$ cat src/rtl/sr_input_conditioner.sv
// -----------------------------------------------------------------------------
// sr_input_conditioner
//
// Purpose:
//   Turns two raw, bouncing push buttons (set / clear) into clean, timed
//   command pulses for a downstream SR latch. Each button is synchronized,
//   debounced and edge-detected. A small FSM then turns each accepted request
//   into a fixed-length s/en or r/en pulse, followed by a hold-off gap.
//
// Handshake / interface semantics:
//   There is no valid/ready pair on this block. Each debounced rising edge is
//   a one-cycle request. The FSM takes a request only while it is IDLE.
//   Requests that arrive while it is busy are dropped and are not queued.
//   If both requests arrive in the same cycle, both are rejected and conflict
//   pulses for one cycle.
//
// Ports:
//   clk        in   1  single clock, rising edge
//   reset      in   1  asynchronous, active-high clear of all state
//   set_btn    in   1  raw set push button (asynchronous, may bounce)
//   clr_btn    in   1  raw clear push button (asynchronous, may bounce)
//   s          out  1  registered set drive (only with en)
//   r          out  1  registered reset drive (only with en)
//   en         out  1  registered latch enable
//   busy       out  1  registered, high whenever the FSM is not IDLE
//   conflict   out  1  registered one-cycle pulse on a rejected set+clear
//   cmd_count  out  8  registered count of issued commands, wraps 255 -> 0
//
// Parameters (legal 1..255):
//   DB_CYCLES  consecutive mismatch cycles before a debounced level toggles
//   PULSE_LEN  cycles s or r is held with en per command
//   HOLDOFF    idle cycles after each pulse before a new command is taken
//
// The FSM state is held in the internal signal 'state' (type state_t).
// Checkers can bind to that name.
// -----------------------------------------------------------------------------
module sr_input_conditioner #(
    parameter int unsigned DB_CYCLES = 4,
    parameter int unsigned PULSE_LEN = 2,
    parameter int unsigned HOLDOFF   = 4
) (
    input  logic       clk,
    input  logic       reset,
    input  logic       set_btn,
    input  logic       clr_btn,
    output logic       s,
    output logic       r,
    output logic       en,
    output logic       busy,
    output logic       conflict,
    output logic [7:0] cmd_count
);

    // Terminal values for the 8-bit counters. Each counter counts from 0, so
    // the last cycle of an N-cycle interval is seen at count N-1.
    localparam logic [7:0] DB_LAST    = 8'(DB_CYCLES - 1);
    localparam logic [7:0] PULSE_LAST = 8'(PULSE_LEN - 1);
    localparam logic [7:0] HOLD_LAST  = 8'(HOLDOFF - 1);

    // Index 0 = set button, index 1 = clear button.
    localparam int SET_IDX = 0;
    localparam int CLR_IDX = 1;

    typedef enum logic [1:0] {
        IDLE      = 2'd0,
        DRIVE_SET = 2'd1,
        DRIVE_CLR = 2'd2,
        HOLD      = 2'd3
    } state_t;

    // -------------------------------------------------------------------------
    // Input conditioning: 2-flop synchronizer, debouncer, rising-edge detect
    // -------------------------------------------------------------------------
    logic [1:0] sync_meta;     // first synchronizer stage (may go metastable)
    logic [1:0] sync_q;        // second synchronizer stage (safe to use)
    logic [1:0] level;         // debounced level
    logic [1:0] level_d;       // delayed copy of level for edge detection
    logic [7:0] db_cnt [2];    // per-button mismatch run length
    logic [1:0] req;           // one-cycle request pulses

    always_ff @(posedge clk or posedge reset) begin
        if (reset) begin
            sync_meta <= 2'b00;
            sync_q    <= 2'b00;
            level     <= 2'b00;
            level_d   <= 2'b00;
            for (int i = 0; i < 2; i++) begin
                db_cnt[i] <= 8'd0;
            end
        end else begin
            // The raw buttons are used here and nowhere else.
            sync_meta <= {clr_btn, set_btn};
            sync_q    <= sync_meta;
            level_d   <= level;
            for (int i = 0; i < 2; i++) begin
                if (sync_q[i] != level[i]) begin
                    // The run length includes the current mismatch cycle. So
                    // the level toggles on the DB_CYCLES-th consecutive
                    // mismatch, and the count restarts on the same edge.
                    if (db_cnt[i] == DB_LAST) begin
                        level[i]  <= ~level[i];
                        db_cnt[i] <= 8'd0;
                    end else begin
                        db_cnt[i] <= db_cnt[i] + 8'd1;
                    end
                end else begin
                    // Any agreement means the input was bouncing, so start over.
                    db_cnt[i] <= 8'd0;
                end
            end
        end
    end

    // A request is a press only. A debounced release generates nothing.
    assign req = level & ~level_d;

    logic set_req;
    logic clr_req;
    assign set_req = req[SET_IDX];
    assign clr_req = req[CLR_IDX];

    // -------------------------------------------------------------------------
    // Command FSM: state register
    // -------------------------------------------------------------------------
    state_t     state;
    state_t     state_next;
    logic [7:0] phase;           // cycles spent in the current DRIVE_*/HOLD
    logic [7:0] phase_next;
    logic       conflict_next;
    logic [7:0] count_next;

    always_ff @(posedge clk or posedge reset) begin
        if (reset) begin
            state <= IDLE;
            phase <= 8'd0;
        end else begin
            state <= state_next;
            phase <= phase_next;
        end
    end

    // -------------------------------------------------------------------------
    // Command FSM: next-state logic
    // -------------------------------------------------------------------------
    always_comb begin
        state_next    = state;
        phase_next    = phase;
        conflict_next = 1'b0;
        count_next    = cmd_count;

        case (state)
            IDLE: begin
                phase_next = 8'd0;
                if (set_req && clr_req) begin
                    // An ambiguous command is rejected. Nothing is issued or
                    // counted.
                    conflict_next = 1'b1;
                end else if (set_req) begin
                    state_next = DRIVE_SET;
                    count_next = cmd_count + 8'd1;
                end else if (clr_req) begin
                    state_next = DRIVE_CLR;
                    count_next = cmd_count + 8'd1;
                end
            end

            DRIVE_SET, DRIVE_CLR: begin
                if (phase == PULSE_LAST) begin
                    state_next = HOLD;
                    phase_next = 8'd0;
                end else begin
                    phase_next = phase + 8'd1;
                end
            end

            HOLD: begin
                // Requests that pulse during this state are dropped here.
                // Only IDLE looks at req.
                if (phase == HOLD_LAST) begin
                    state_next = IDLE;
                    phase_next = 8'd0;
                end else begin
                    phase_next = phase + 8'd1;
                end
            end

            default: begin
                state_next = IDLE;
                phase_next = 8'd0;
            end
        endcase
    end

    // -------------------------------------------------------------------------
    // Registered outputs
    // -------------------------------------------------------------------------
    // The outputs are decoded from state_next. This lets them change on the
    // same edge that enters the state, while still coming straight from flops.
    // s and r each decode a single distinct state, so they can never both be
    // 1. Each of them implies en.
    always_ff @(posedge clk or posedge reset) begin
        if (reset) begin
            s         <= 1'b0;
            r         <= 1'b0;
            en        <= 1'b0;
            busy      <= 1'b0;
            conflict  <= 1'b0;
            cmd_count <= 8'd0;
        end else begin
            s         <= (state_next == DRIVE_SET);
            r         <= (state_next == DRIVE_CLR);
            en        <= (state_next == DRIVE_SET) || (state_next == DRIVE_CLR);
            busy      <= (state_next != IDLE);
            conflict  <= conflict_next;
            cmd_count <= count_next;
        end
    end

endmodule

$ cat config.mk
export PLATFORM = ihp-sg13g2
export DESIGN_NAME = sr_input_conditioner
export DESIGN_NICKNAME = d
export VERILOG_FILES = /design/src/rtl/sr_input_conditioner.sv
export SDC_FILE = /design/constraint.sdc
export NUM_CORES = 1
export LEC_CHECK = 0
export BUFFER_PORTS_ARGS = -buffer_cell sg13g2_buf_2
export CORE_MARGIN = 20
export CORE_UTILIZATION = 52
export CTS_CLUSTER_DIAMETER = 100
export DETAILED_ROUTE_END_ITERATION = 6
export GPL_TIMING_DRIVEN = 0
export PLACE_DENSITY = 0.77
export SLEW_MARGIN = 40
export SYNTH_ARGS = -nofsm -noshare
export SYNTH_HDL_FRONTEND = slang
export SYNTH_SLANG_ARGS = --single-unit
$ cat constraint.sdc
create_clock -name clk -period 1.2 [get_ports clk]
set_input_delay 0.18 -clock clk [delete_from_list [all_inputs] [get_ports clk]]
set_output_delay 0.18 -clock clk [all_outputs]
set_load 0.02 [all_outputs]
==> out/qor.csv, run 1 <==
stage,metric,value,unit
outcome,outcome,finished clean,
yosys,"Cell Area, Synth",0.00368,mm²
floorplan,well tap count,0,
yosys,Yosys top cell area share,62.6,%
grt,largest net degree at the start of global routing,9,
floorplan,Rows,21,
yosys,register area share after synthesis,62.6,%
place,I/O Buffers,16,
floorplan,DIE WIDTH,124,µm
clock_network,clk slew on worst S/H paths,0.05,ns
critical_path,reg2reg end,cmd_count[2]$_DFFE_PP0P_,
yosys,Cells after Synth,180,
yosys,syn avg cell area,20.4,µm²
sta,endpoints failing setup,0,
layout,Inserted Diodes,0,
yosys,Mapped Nets,184,
pwr,P per Cell Area,1030,mW/mm²
routing,drt pass-1 iters,4,
grt,initial antenna violation count,0,
sta,max-slew violations,0,
grt,global-route wire length before repair,8.52,mm
sta,"Period Utilization, post-route",93.6,%
layout,"commonest non-fill, non-tap cell in the layout",dfrbpq_1,
yosys,Ys Warns,1,
pwr,worst vdd ir,3.95,mV
clock_network,"Clk Latency, worst-skew pair",0.22,ns
critical_path,crit path launch,state[0]$_DFF_PP0_,
layout,fill count,316,
place,GPL Wtd Cong,0.483,
sta,Slew @ Worst Pin,0.310,ns
layout,"Design Area, Final",0.00406,mm²
grt,Total Routing Usage GR,4.90,%
pwr,LEAKAGE,184,nW
clock_network,CTS tree,built,
worst_hold_path,HP Class,in2reg,
routing,DRC,0,
floorplan,die height,124,µm
sta,final hold vios,0,
sta,Slew headroom,87.6,%
layout,nets@finish,224,
sta,Peak Freq,0.890,GHz
sta,final worst slack,0.0763,ns
clock_network,Sink Count,47,
critical_path,Worst EP required,1.30,ns
clock_network,clock root buffer,buf_4,
layout,fin cells,219,
place,Cells after DPL,205,
critical_path,worst reg2reg path depth,7,
place,Placed Area,0.00389,mm²
sta,max-fanout violation count,0,
place,pre-CTS setup slack,-0.00188,ns
routing,final wirelength,5.18,mm
critical_path,crit path launch type,flop,
job,max cap viols,0,
floorplan,Initial Util,55.4,%
place,detailed placement HPWL,3.76,mm
yosys,synth unique cells,26,
sta,RSZ-0062 raised after global routing,no,
critical_path,reg2reg setup slack,0.08,ns
critical_path,Worst Path Max Fanout,8,
grt,GR Overflow Total,0,
pwr,overall power,4.20,mW
floorplan,Ports,17,
yosys,synth top area cells,"dfrbpq_1 63%, xnor2_1 6.7%, nor2_1 4.9%, xor2_1 4.7%, nand2_1 3.0%",
grt,number of global-route vias before repair,1406,
clock_network,CTS H-tree lvls,3,
layout,share of cells above drive strength 1,14.6,%
clock_network,hold_buf cts,0,
routing,WL/cell,23.6,µm
critical_path,CP arrival,1.22,ns
routing,via count,1415,
layout,core occupancy in the finished layout,61.3,%
floorplan,die footprint,0.0154,mm²
clock_network,clock buffers created by TritonCTS,9,
layout,Syn-to-layout area delta,10.5,%
critical_path,end of the critical path,cmd_count[2]$_DFFE_PP0P_,
routing,post-route ant nets,0,
routing,Via density,6.46,
sta,post-layout min period,1.12,ns
floorplan,core area,0.00663,mm²
critical_path,crit path kind,reg2reg,
yosys,Synth area leader,dfrbpq_1,
layout,"commonest non-fill, non-tap cells in the layout","47 x dfrbpq_1, 25 x nor2_1, 18 x buf_2",
yosys,Synth Register Bits,47,
critical_path,R2R Path Start,state[0]$_DFF_PP0_,
routing,initial DRC count,89,
clock_network,clock buffer depth,2,
sta,final setup skew,0.00526,ns
critical_path,Crit. End Element,flop,
## registers in the layout (all words and copies together), names as in the netlist, 2 cells and up
signal and flops:
level 2, sync_meta 2, cmd_count 8, phase 8, state 2, db_cnt 16
level_d 2, sync_q 2
## cell families (layout without fill, tap and decap cells)
kind of cell	Yosys count	in the layout	share of synthesized area, %
AO/OA/AOI/OAI	13	13	3.80
XOR/XNOR	29	29	11.5
buffers and inverters	8	47	1.33
flip-flops	47	47	62.6
multiplexers	3	3	1.48
AND/OR/NAND/NOR	80	80	19.3
## critical path, cell delays in order, from the launching register on
cell,delay (ns)
dfrbpq_1,0.17
buf_2,0.07
buf_1,0.14
nor2_2,0.12
buf_1,0.14
buf_4,0.14
nand3_1,0.10
xnor2_1,0.11
## synthesized netlist by cell type
| cell | n |
|---|---|
| a21o_1 | 2 |
| a21oi_1 | 5 |
| a221oi_1 | 2 |
| a22oi_1 | 2 |
| and2_1 | 4 |
| and4_1 | 4 |
| buf_1 | 1 |
| buf_2 | 1 |
| dfrbpq_1 | 47 |
| inv_1 | 6 |
| mux2_1 | 3 |
| nand2_1 | 15 |
| nand2b_1 | 3 |
| nand3_1 | 12 |
| nand4_1 | 6 |
| nor2_1 | 25 |
| nor2_2 | 1 |
| nor2b_1 | 2 |
| nor2b_2 | 1 |
| nor3_1 | 2 |
| nor4_1 | 3 |
| nor4_2 | 1 |
| o21ai_1 | 2 |
| or2_1 | 1 |
| xnor2_1 | 17 |
| xor2_1 | 12 |
## metal layers
layer	track usage, %	wire length, µm
Metal4	0	146
Metal2	13.2	2890
Metal3	7.15	2140
Metal5	0	0
## worst min-delay path by stage
stage,endpoint,cells past startpoint,from
CTS,sync_meta[0]$_DFF_PP0_,1,set_btn
floorplan,sync_q[0]$_DFF_PP0_,0,sync_meta[0]$_DFF_PP0_
global route,sync_meta[0]$_DFF_PP0_,1,set_btn
finish,sync_meta[0]$_DFF_PP0_,1,set_btn
detailed placement,sync_q[1]$_DFF_PP0_,0,sync_meta[1]$_DFF_PP0_
global placement,sync_q[1]$_DFF_PP0_,0,sync_meta[1]$_DFF_PP0_
## report_power, final
group,switching [mW],internal (mW)
Sequential,0.196,2.59
Combinational,0.466,0.354
Clock,0.319,0.278
Total,0.981,3.22
## metrics by stage
stage / hold slack [ns] / setup TNS (ns)
detailed placement: 0.185 / -0.00188
global route: 0.0116 / 0
finish: 0.0427 / 0
floorplan: 0.184 / 0
CTS: 0.0330 / 0
global placement: 0.185 / 0
## layout make-up
type | count | area (µm²) | share of cell area [%]
sequential | 47 | 2300 | 56.7
multi-input combinational | 125 | 1320 | 32.6
timing repair buffer | 29 | 249 | 6.12
clock buffer | 9 | 131 | 3.22
inverter | 6 | 34.5 | 0.849
buffer | 2 | 16.3 | 0.402
clock inverter | 1 | 5.44 | 0.134
## repair_timing
action                                 4_1_cts  5_1_grt
resized for setup                            1        1
cloned                                       0        0
setup buffers                                0        4
endpoints found under the hold margin        0        0
pin swaps                                    0        2
setup endpoints to repair                    1        5
Power figures use the tool's default switching activity.
==> run 2, diff against run 1 <==
--- a/config.mk
+++ b/config.mk
@@ -7,11 +7,12 @@
 export LEC_CHECK = 0
 export BUFFER_PORTS_ARGS = -buffer_cell sg13g2_buf_2
 export CORE_MARGIN = 20
-export CORE_UTILIZATION = 52
+export CORE_UTILIZATION = 62
 export CTS_CLUSTER_DIAMETER = 100
 export DETAILED_ROUTE_END_ITERATION = 6
 export GPL_TIMING_DRIVEN = 0
-export PLACE_DENSITY = 0.77
+export PLACE_DENSITY = 0.86
+export SETUP_SLACK_MARGIN = 0.3
 export SLEW_MARGIN = 40
 export SYNTH_ARGS = -nofsm -noshare
 export SYNTH_HDL_FRONTEND = slang
==> constraint.sdc (replaced) <==
create_clock -name clk -period 1.35 [get_ports clk]
set_input_delay 0.2025 -clock clk [delete_from_list [all_inputs] [get_ports clk]]
set_output_delay 0.2025 -clock clk [all_outputs]
set_load 0.02 [all_outputs]
==> run 2 against run 1 <==
Compared with the run above: flip-flop and latch count unchanged; critical path depth fell by 2; largest power group unchanged; first-iteration DRC count down 10%; routed wire length grew 2.2%.
==> out/qor.csv, run 2 (same netlist as run 1, synthesis figures left out) <==
stage,metric,value,unit
grt,global-route wire length before repair,8.50,mm
layout,core occupancy in the finished layout,74.9,%
place,I/O Buffers,16,
grt,number of global-route vias before repair,1386,
sta,max-fanout violation count,0,
layout,fill count,202,
clock_network,clock buffer depth,2,
layout,"commonest non-fill, non-tap cell in the layout",dfrbpq_1,
layout,Top reg by flops,db_cnt,
sta,Peak Freq,0.996,GHz
routing,post-route ant nets,0,
critical_path,crit path kind,reg2reg,
routing,Via density,6.36,
sta,Slew @ Worst Pin,0.310,ns
routing,drt pass-1 iters,4,
layout,"commonest non-fill, non-tap cells in the layout","46 x dfrbpq_1, 25 x nor2_1, 19 x buf_2",
pwr,P per Cell Area,917,mW/mm²
routing,WL/cell,23.5,µm
sta,final worst slack,0.346,ns
layout,largest registers,"db_cnt x16, cmd_count x8, phase x8",
critical_path,reg2reg setup slack,0.35,ns
grt,Total Routing Usage GR,5.43,%
critical_path,Worst EP required,1.45,ns
critical_path,crit path launch type,flop,
place,GPL Wtd Cong,0.493,
floorplan,well tap count,0,
layout,share of cells above drive strength 1,16.0,%
grt,GR Overflow Total,0,
sta,endpoints failing setup,0,
floorplan,Ports,17,
floorplan,Initial Util,66.6,%
routing,via count,1431,
layout,Inserted Diodes,0,
outcome,outcome,finished clean,
place,detailed placement HPWL,3.73,mm
floorplan,Rows,19,
clock_network,CTS H-tree lvls,3,
sta,RSZ-0062 raised after global routing,no,
routing,Metal4 wire length,94,µm
place,pre-CTS setup slack,0.187,ns
sta,"Period Utilization, post-route",74.4,%
sta,final hold vios,0,
sta,post-layout min period,1.00,ns
floorplan,die footprint,0.0137,mm²
sta,TNS Setup,0,ns
layout,fin cells,225,
critical_path,worst reg2reg path depth,5,
worst_hold_path,HP Class,in2reg,
grt,initial antenna violation count,0,
routing,Routed Metal3 length,2.14,mm
pwr,overall power,3.79,mW
clock_network,CTS tree,built,
clock_network,"Clk Latency, worst-skew pair",0.22,ns
layout,max reg flops,16,
critical_path,Worst Path Max Fanout,5,
routing,initial DRC count,80,
floorplan,core area,0.00552,mm²
layout,Syn-to-layout area delta,12.4,%
clock_network,clk slew on worst S/H paths,0.04,ns
routing,Routed Metal2 length,3.05,mm
grt,largest net degree at the start of global routing,9,
clock_network,Sink Count,47,
sta,Slew headroom,87.6,%
sta,max-slew violations,0,
routing,final wirelength,5.29,mm
worst_hold_path,worst hold endpoint,sync_meta[1]$_DFF_PP0_,
clock_network,hold_buf cts,0,
sta,final setup skew,0.00423,ns
critical_path,reg2reg end,state[1]$_DFF_PP0_,
layout,nets@finish,230,
pwr,LEAKAGE,117,nW
place,Cells after DPL,206,
critical_path,CP arrival,1.10,ns
routing,DRC,0,
job,max cap viols,0,
clock_network,clock buffers created by TritonCTS,9,
critical_path,R2R Path Start,phase[4]$_DFF_PP0_,
critical_path,Crit. End Element,flop,
worst_hold_path,Hold Path Depth,1,
pwr,worst vdd ir,6.68,mV
floorplan,DIE WIDTH,117,µm
floorplan,die height,117,µm
worst_hold_path,hold path start,clr_btn,
clock_network,clock root buffer,buf_4,
-- run 2: cell type report --
cell class / count / area, µm² / area share [%]
Clock inverter: 1 / 5.44 / 0.132
Buffer: 2 / 18.1 / 0.439
Inverter: 6 / 34.5 / 0.834
Sequential cell: 47 / 2300 / 55.8
Clock buffer: 9 / 131 / 3.16
Multi-Input combinational cell: 125 / 1320 / 32.0
Timing Repair Buffer: 35 / 316 / 7.64
-- run 2: worst max path at each step --
stage | from | endpoint | slack, ns | cells after the start
6_report | phase[4]$_DFF_PP0_ | state[1]$_DFF_PP0_ | 0.35 | 5
5_1_grt | state[0]$_DFF_PP0_ | cmd_count[7]$_DFFE_PP0P_ | 0.28 | 6
4_1_cts | phase[4]$_DFF_PP0_ | r$_DFF_PP0_ | 0.31 | 4
3_5_place_dp | state[0]$_DFF_PP0_ | cmd_count[2]$_DFFE_PP0P_ | 0.19 | 7
3_3_place_gp | level[0]$_DFFE_PP0P_ | cmd_count[7]$_DFFE_PP0P_ | 0.32 | 4
2_1_floorplan | level[1]$_DFFE_PP0P_ | cmd_count[4]$_DFFE_PP0P_ | 0.42 | 4
-- run 2: worst max-delay path, cell delays in order (launching register included) --
cell	delay [ns]
dfrbpq_1	0.23
nor4_2	0.20
nand3_1	0.13
buf_2	0.13
mux2_1	0.13
a22oi_1	0.07
-- run 2: metal layers --
metal / GRT usage [%] / vias to the layer above / part of all wire (%)
Metal5: 0 / - / 0
Metal4: 0 / 0 / 1.8
Metal1: - / 742 / -
Metal2: 14.8 / 656 / 58
Metal3: 7.87 / 33 / 40
-- run 2: power by group --
group / internal, mW / switching, mW / total, mW
clock: 0.247 / 0.276 / 0.523
combinational: 0.354 / 0.425 / 0.779
sequential: 2.31 / 0.184 / 2.49
total: 2.91 / 0.885 / 3.79
-- run 2: timing repair --
item / 4_1_cts / 5_1_grt
resized for setup: 3 / 5
setup buffers: 2 / 7
setup endpoints to repair: 6 / 11
pin swaps: 2 / 6
-- run 2: metrics by stage --
step | instance area, µm² | hold slack [ns]
finish | 4130 | 0.0643
global route | 4130 | 0.0386
CTS | 4060 | 0.0566
detailed placement | 3900 | 0.184
global placement | 3820 | 0.185
floorplan | 3680 | 0.184
==> run 3, diff against run 2 <==
--- a/config.mk
+++ b/config.mk
@@ -7,11 +7,11 @@
 export LEC_CHECK = 0
 export BUFFER_PORTS_ARGS = -buffer_cell sg13g2_buf_2
 export CORE_MARGIN = 20
-export CORE_UTILIZATION = 62
+export CORE_UTILIZATION = 52
 export CTS_CLUSTER_DIAMETER = 100
 export DETAILED_ROUTE_END_ITERATION = 6
 export GPL_TIMING_DRIVEN = 0
-export PLACE_DENSITY = 0.86
+export PLACE_DENSITY = 0.77
 export SETUP_SLACK_MARGIN = 0.3
 export SLEW_MARGIN = 40
 export SYNTH_ARGS = -nofsm -noshare
==> constraint.sdc (replaced) <==
create_clock -name clk -period 0.92 [get_ports clk]
set_input_delay 0.138 -clock clk [delete_from_list [all_inputs] [get_ports clk]]
set_output_delay 0.138 -clock clk [all_outputs]
set_load 0.02 [all_outputs]
==> run 3 against run 2 <==
Compared with the run above: largest cell class unchanged; critical path type unchanged; the flow now finishes with violations (negative setup slack); non-clock buffer count is 71 higher; routed wire length grew 86%; clock power rose by 84%; largest power group unchanged; critical path depth rose by 1; global-route usage rose by 0.66 points; setup slack got worse by 0.46 ns.
==> out/qor.csv, run 3 (same netlist as run 1, synthesis figures left out) <==
stage,metric,value,unit
clock_network,CTS H-tree lvls,3,
clock_network,clk slew on worst S/H paths,0.06,ns
place,Placed Area,0.00397,mm²
pwr,LEAKAGE,141,nW
layout,Syn-to-layout area delta,47.5,%
floorplan,well tap count,0,
sta,RSZ-0062 raised after global routing,yes,
outcome,outcome,"complete, but fails checks",
sta,max-fanout violation count,0,
critical_path,crit path kind,reg2reg,
place,pre-CTS setup slack,-0.125,ns
grt,number of global-route vias before repair,1636,
layout,fin cells,302,
critical_path,worst-path cell chain,nor4_2 > nand3_1 > buf_4 > buf_1 > nor3_2 > a221oi_1,
clock_network,clock buffer depth,2,
job,max cap viols,0,
pwr,sw frac,27.5,%
place,Cells after DPL,206,
floorplan,Rows,21,
worst_hold_path,hold path start,sync_meta[1]$_DFF_PP0_,
place,GPL Wtd Cong,0.478,
sta,Hold Slack,0.198,ns
layout,core occupancy in the finished layout,81.8,%
routing,drt pass-1 iters,4,
critical_path,R2R Path Start,phase[4]$_DFF_PP0_,
critical_path,worst reg2reg path depth,6,
place,detailed placement HPWL,3.72,mm
pwr,Clock Power Share,13.3,%
layout,largest registers,"db_cnt x16, cmd_count x8, phase x8",
routing,final wirelength,9.84,mm
critical_path,Worst EP required,1.04,ns
pwr,P per Cell Area,1340,mW/mm²
layout,"Design Area, Final",0.00542,mm²
critical_path,Crit. End Element,flop,
layout,"commonest non-fill, non-tap cells in the layout","56 x buf_1, 39 x dfrbpq_2, 27 x buf_2",
layout,Top reg by flops,db_cnt,
routing,DRC,0,
outcome,failing checks,negative setup slack,
routing,WL/cell,32.6,µm
grt,global-route wire length before repair,10.6,mm
layout,Inserted Diodes,0,
critical_path,reg2reg end,state[0]$_DFF_PP0_,
layout,max reg flops,16,
worst_hold_path,Hold Path Depth,0,
pwr,Flop pwr share,51.0,%
floorplan,core area,0.00663,mm²
critical_path,Worst Path Max Fanout,5,
routing,via count,1988,
clock_network,clock buffers created by TritonCTS,9,
grt,Total Routing Usage GR,6.09,%
sta,Slew @ Worst Pin,0.234,ns
place,I/O Buffers,16,
layout,share of cells above drive strength 1,48.3,%
critical_path,slowest cell on the critical path,nor4_2,
sta,Peak Freq,0.965,GHz
floorplan,die height,124,µm
routing,Via density,6.58,
worst_hold_path,HP Class,reg2reg,
pwr,Net Sw Power,1.99,mW
critical_path,crit path launch type,flop,
routing,initial DRC count,189,
sta,final setup skew,0.00791,ns
critical_path,Max stage delay on crit path,0.21,ns
sta,"Period Utilization, post-route",113,%
sta,post-layout min period,1.04,ns
pwr,P_int,5.26,mW
sta,final worst slack,-0.116,ns
sta,max-slew violations,0,
layout,"commonest non-fill, non-tap cell in the layout",buf_1,
grt,initial antenna violation count,0,
floorplan,die footprint,0.0154,mm²
floorplan,Initial Util,55.4,%
floorplan,DIE WIDTH,124,µm
sta,final hold vios,0,
sta,endpoints failing setup,18,
grt,GR Overflow Total,0,
sta,Slew headroom,90.7,%
sta,TNS Setup,-1.08,ns
floorplan,Ports,17,
critical_path,reg2reg setup slack,-0.12,ns
critical_path,crit path launch,phase[4]$_DFF_PP0_,
pwr,worst vdd ir,15.4,mV
routing,post-route ant nets,0,
critical_path,CP arrival,1.15,ns
pwr,overall power,7.25,mW
clock_network,Sink Count,47,
worst_hold_path,worst hold endpoint,sync_q[1]$_DFF_PP0_,
clock_network,"Clk Latency, worst-skew pair",0.24,ns
pwr,Comb pwr share,35.7,%
clock_network,CTS tree,built,
grt,largest net degree at the start of global routing,9,
clock_network,clock root buffer,buf_4,
layout,nets@finish,301,
[run 3: repair_timing]
item,in CTS,in global routing
cloned,0,0
hold buffers,2,0
setup buffers,46,32
hold endpoints to repair,2,0
endpoints found under the setup margin,62,62
resized for setup,77,36
pin swaps,37,43
[run 3: power by group through the flow]
stage,Clock [mW],Combinational [mW],Sequential (mW)
after floorplan,0,0.676,3.72
after global placement,0,0.959,3.68
after detailed placement,0,1.02,3.72
after CTS,0.909,1.82,3.66
after global routing,1.04,2.74,3.72
final,0.963,2.59,3.70
[run 3: worst max-delay path by stage]
stage | endpoint | depth (start not counted)
final | state[0]$_DFF_PP0_ | 6
after global routing | state[0]$_DFF_PP0_ | 6
after CTS | state[1]$_DFF_PP0_ | 5
after detailed placement | cmd_count[2]$_DFFE_PP0P_ | 5
after global placement | cmd_count[4]$_DFFE_PP0P_ | 4
after floorplan | cmd_count[4]$_DFFE_PP0P_ | 4
[run 3: worst max-delay path: cells and delay by family (launching register included)]
kind / cells / cell delay (ns)
and+or+nand+nor: 3 / 0.45
buffers and inverters: 2 / 0.21
DFF: 1 / 0.20
AOI/OAI and AO/OA: 1 / 0.06
[run 3: layout make-up]
class                      instances  area (µm²)
inverter                           6        39.9
fill                             180        1210
buffer                             2        32.7
sequential                        47        2370
multi-input combinational        125        1490
timing repair buffer             106        1310
clock inverter                     1        5.44
clock buffer                      15         174
[run 3: metal layers]
metal	track usage, %	wire length [µm]	vias up
Metal5	0	6	-
Metal4	0.121	1190	6
Metal3	7.77	3530	154
Metal2	17.8	5110	937
Metal1	-	-	891
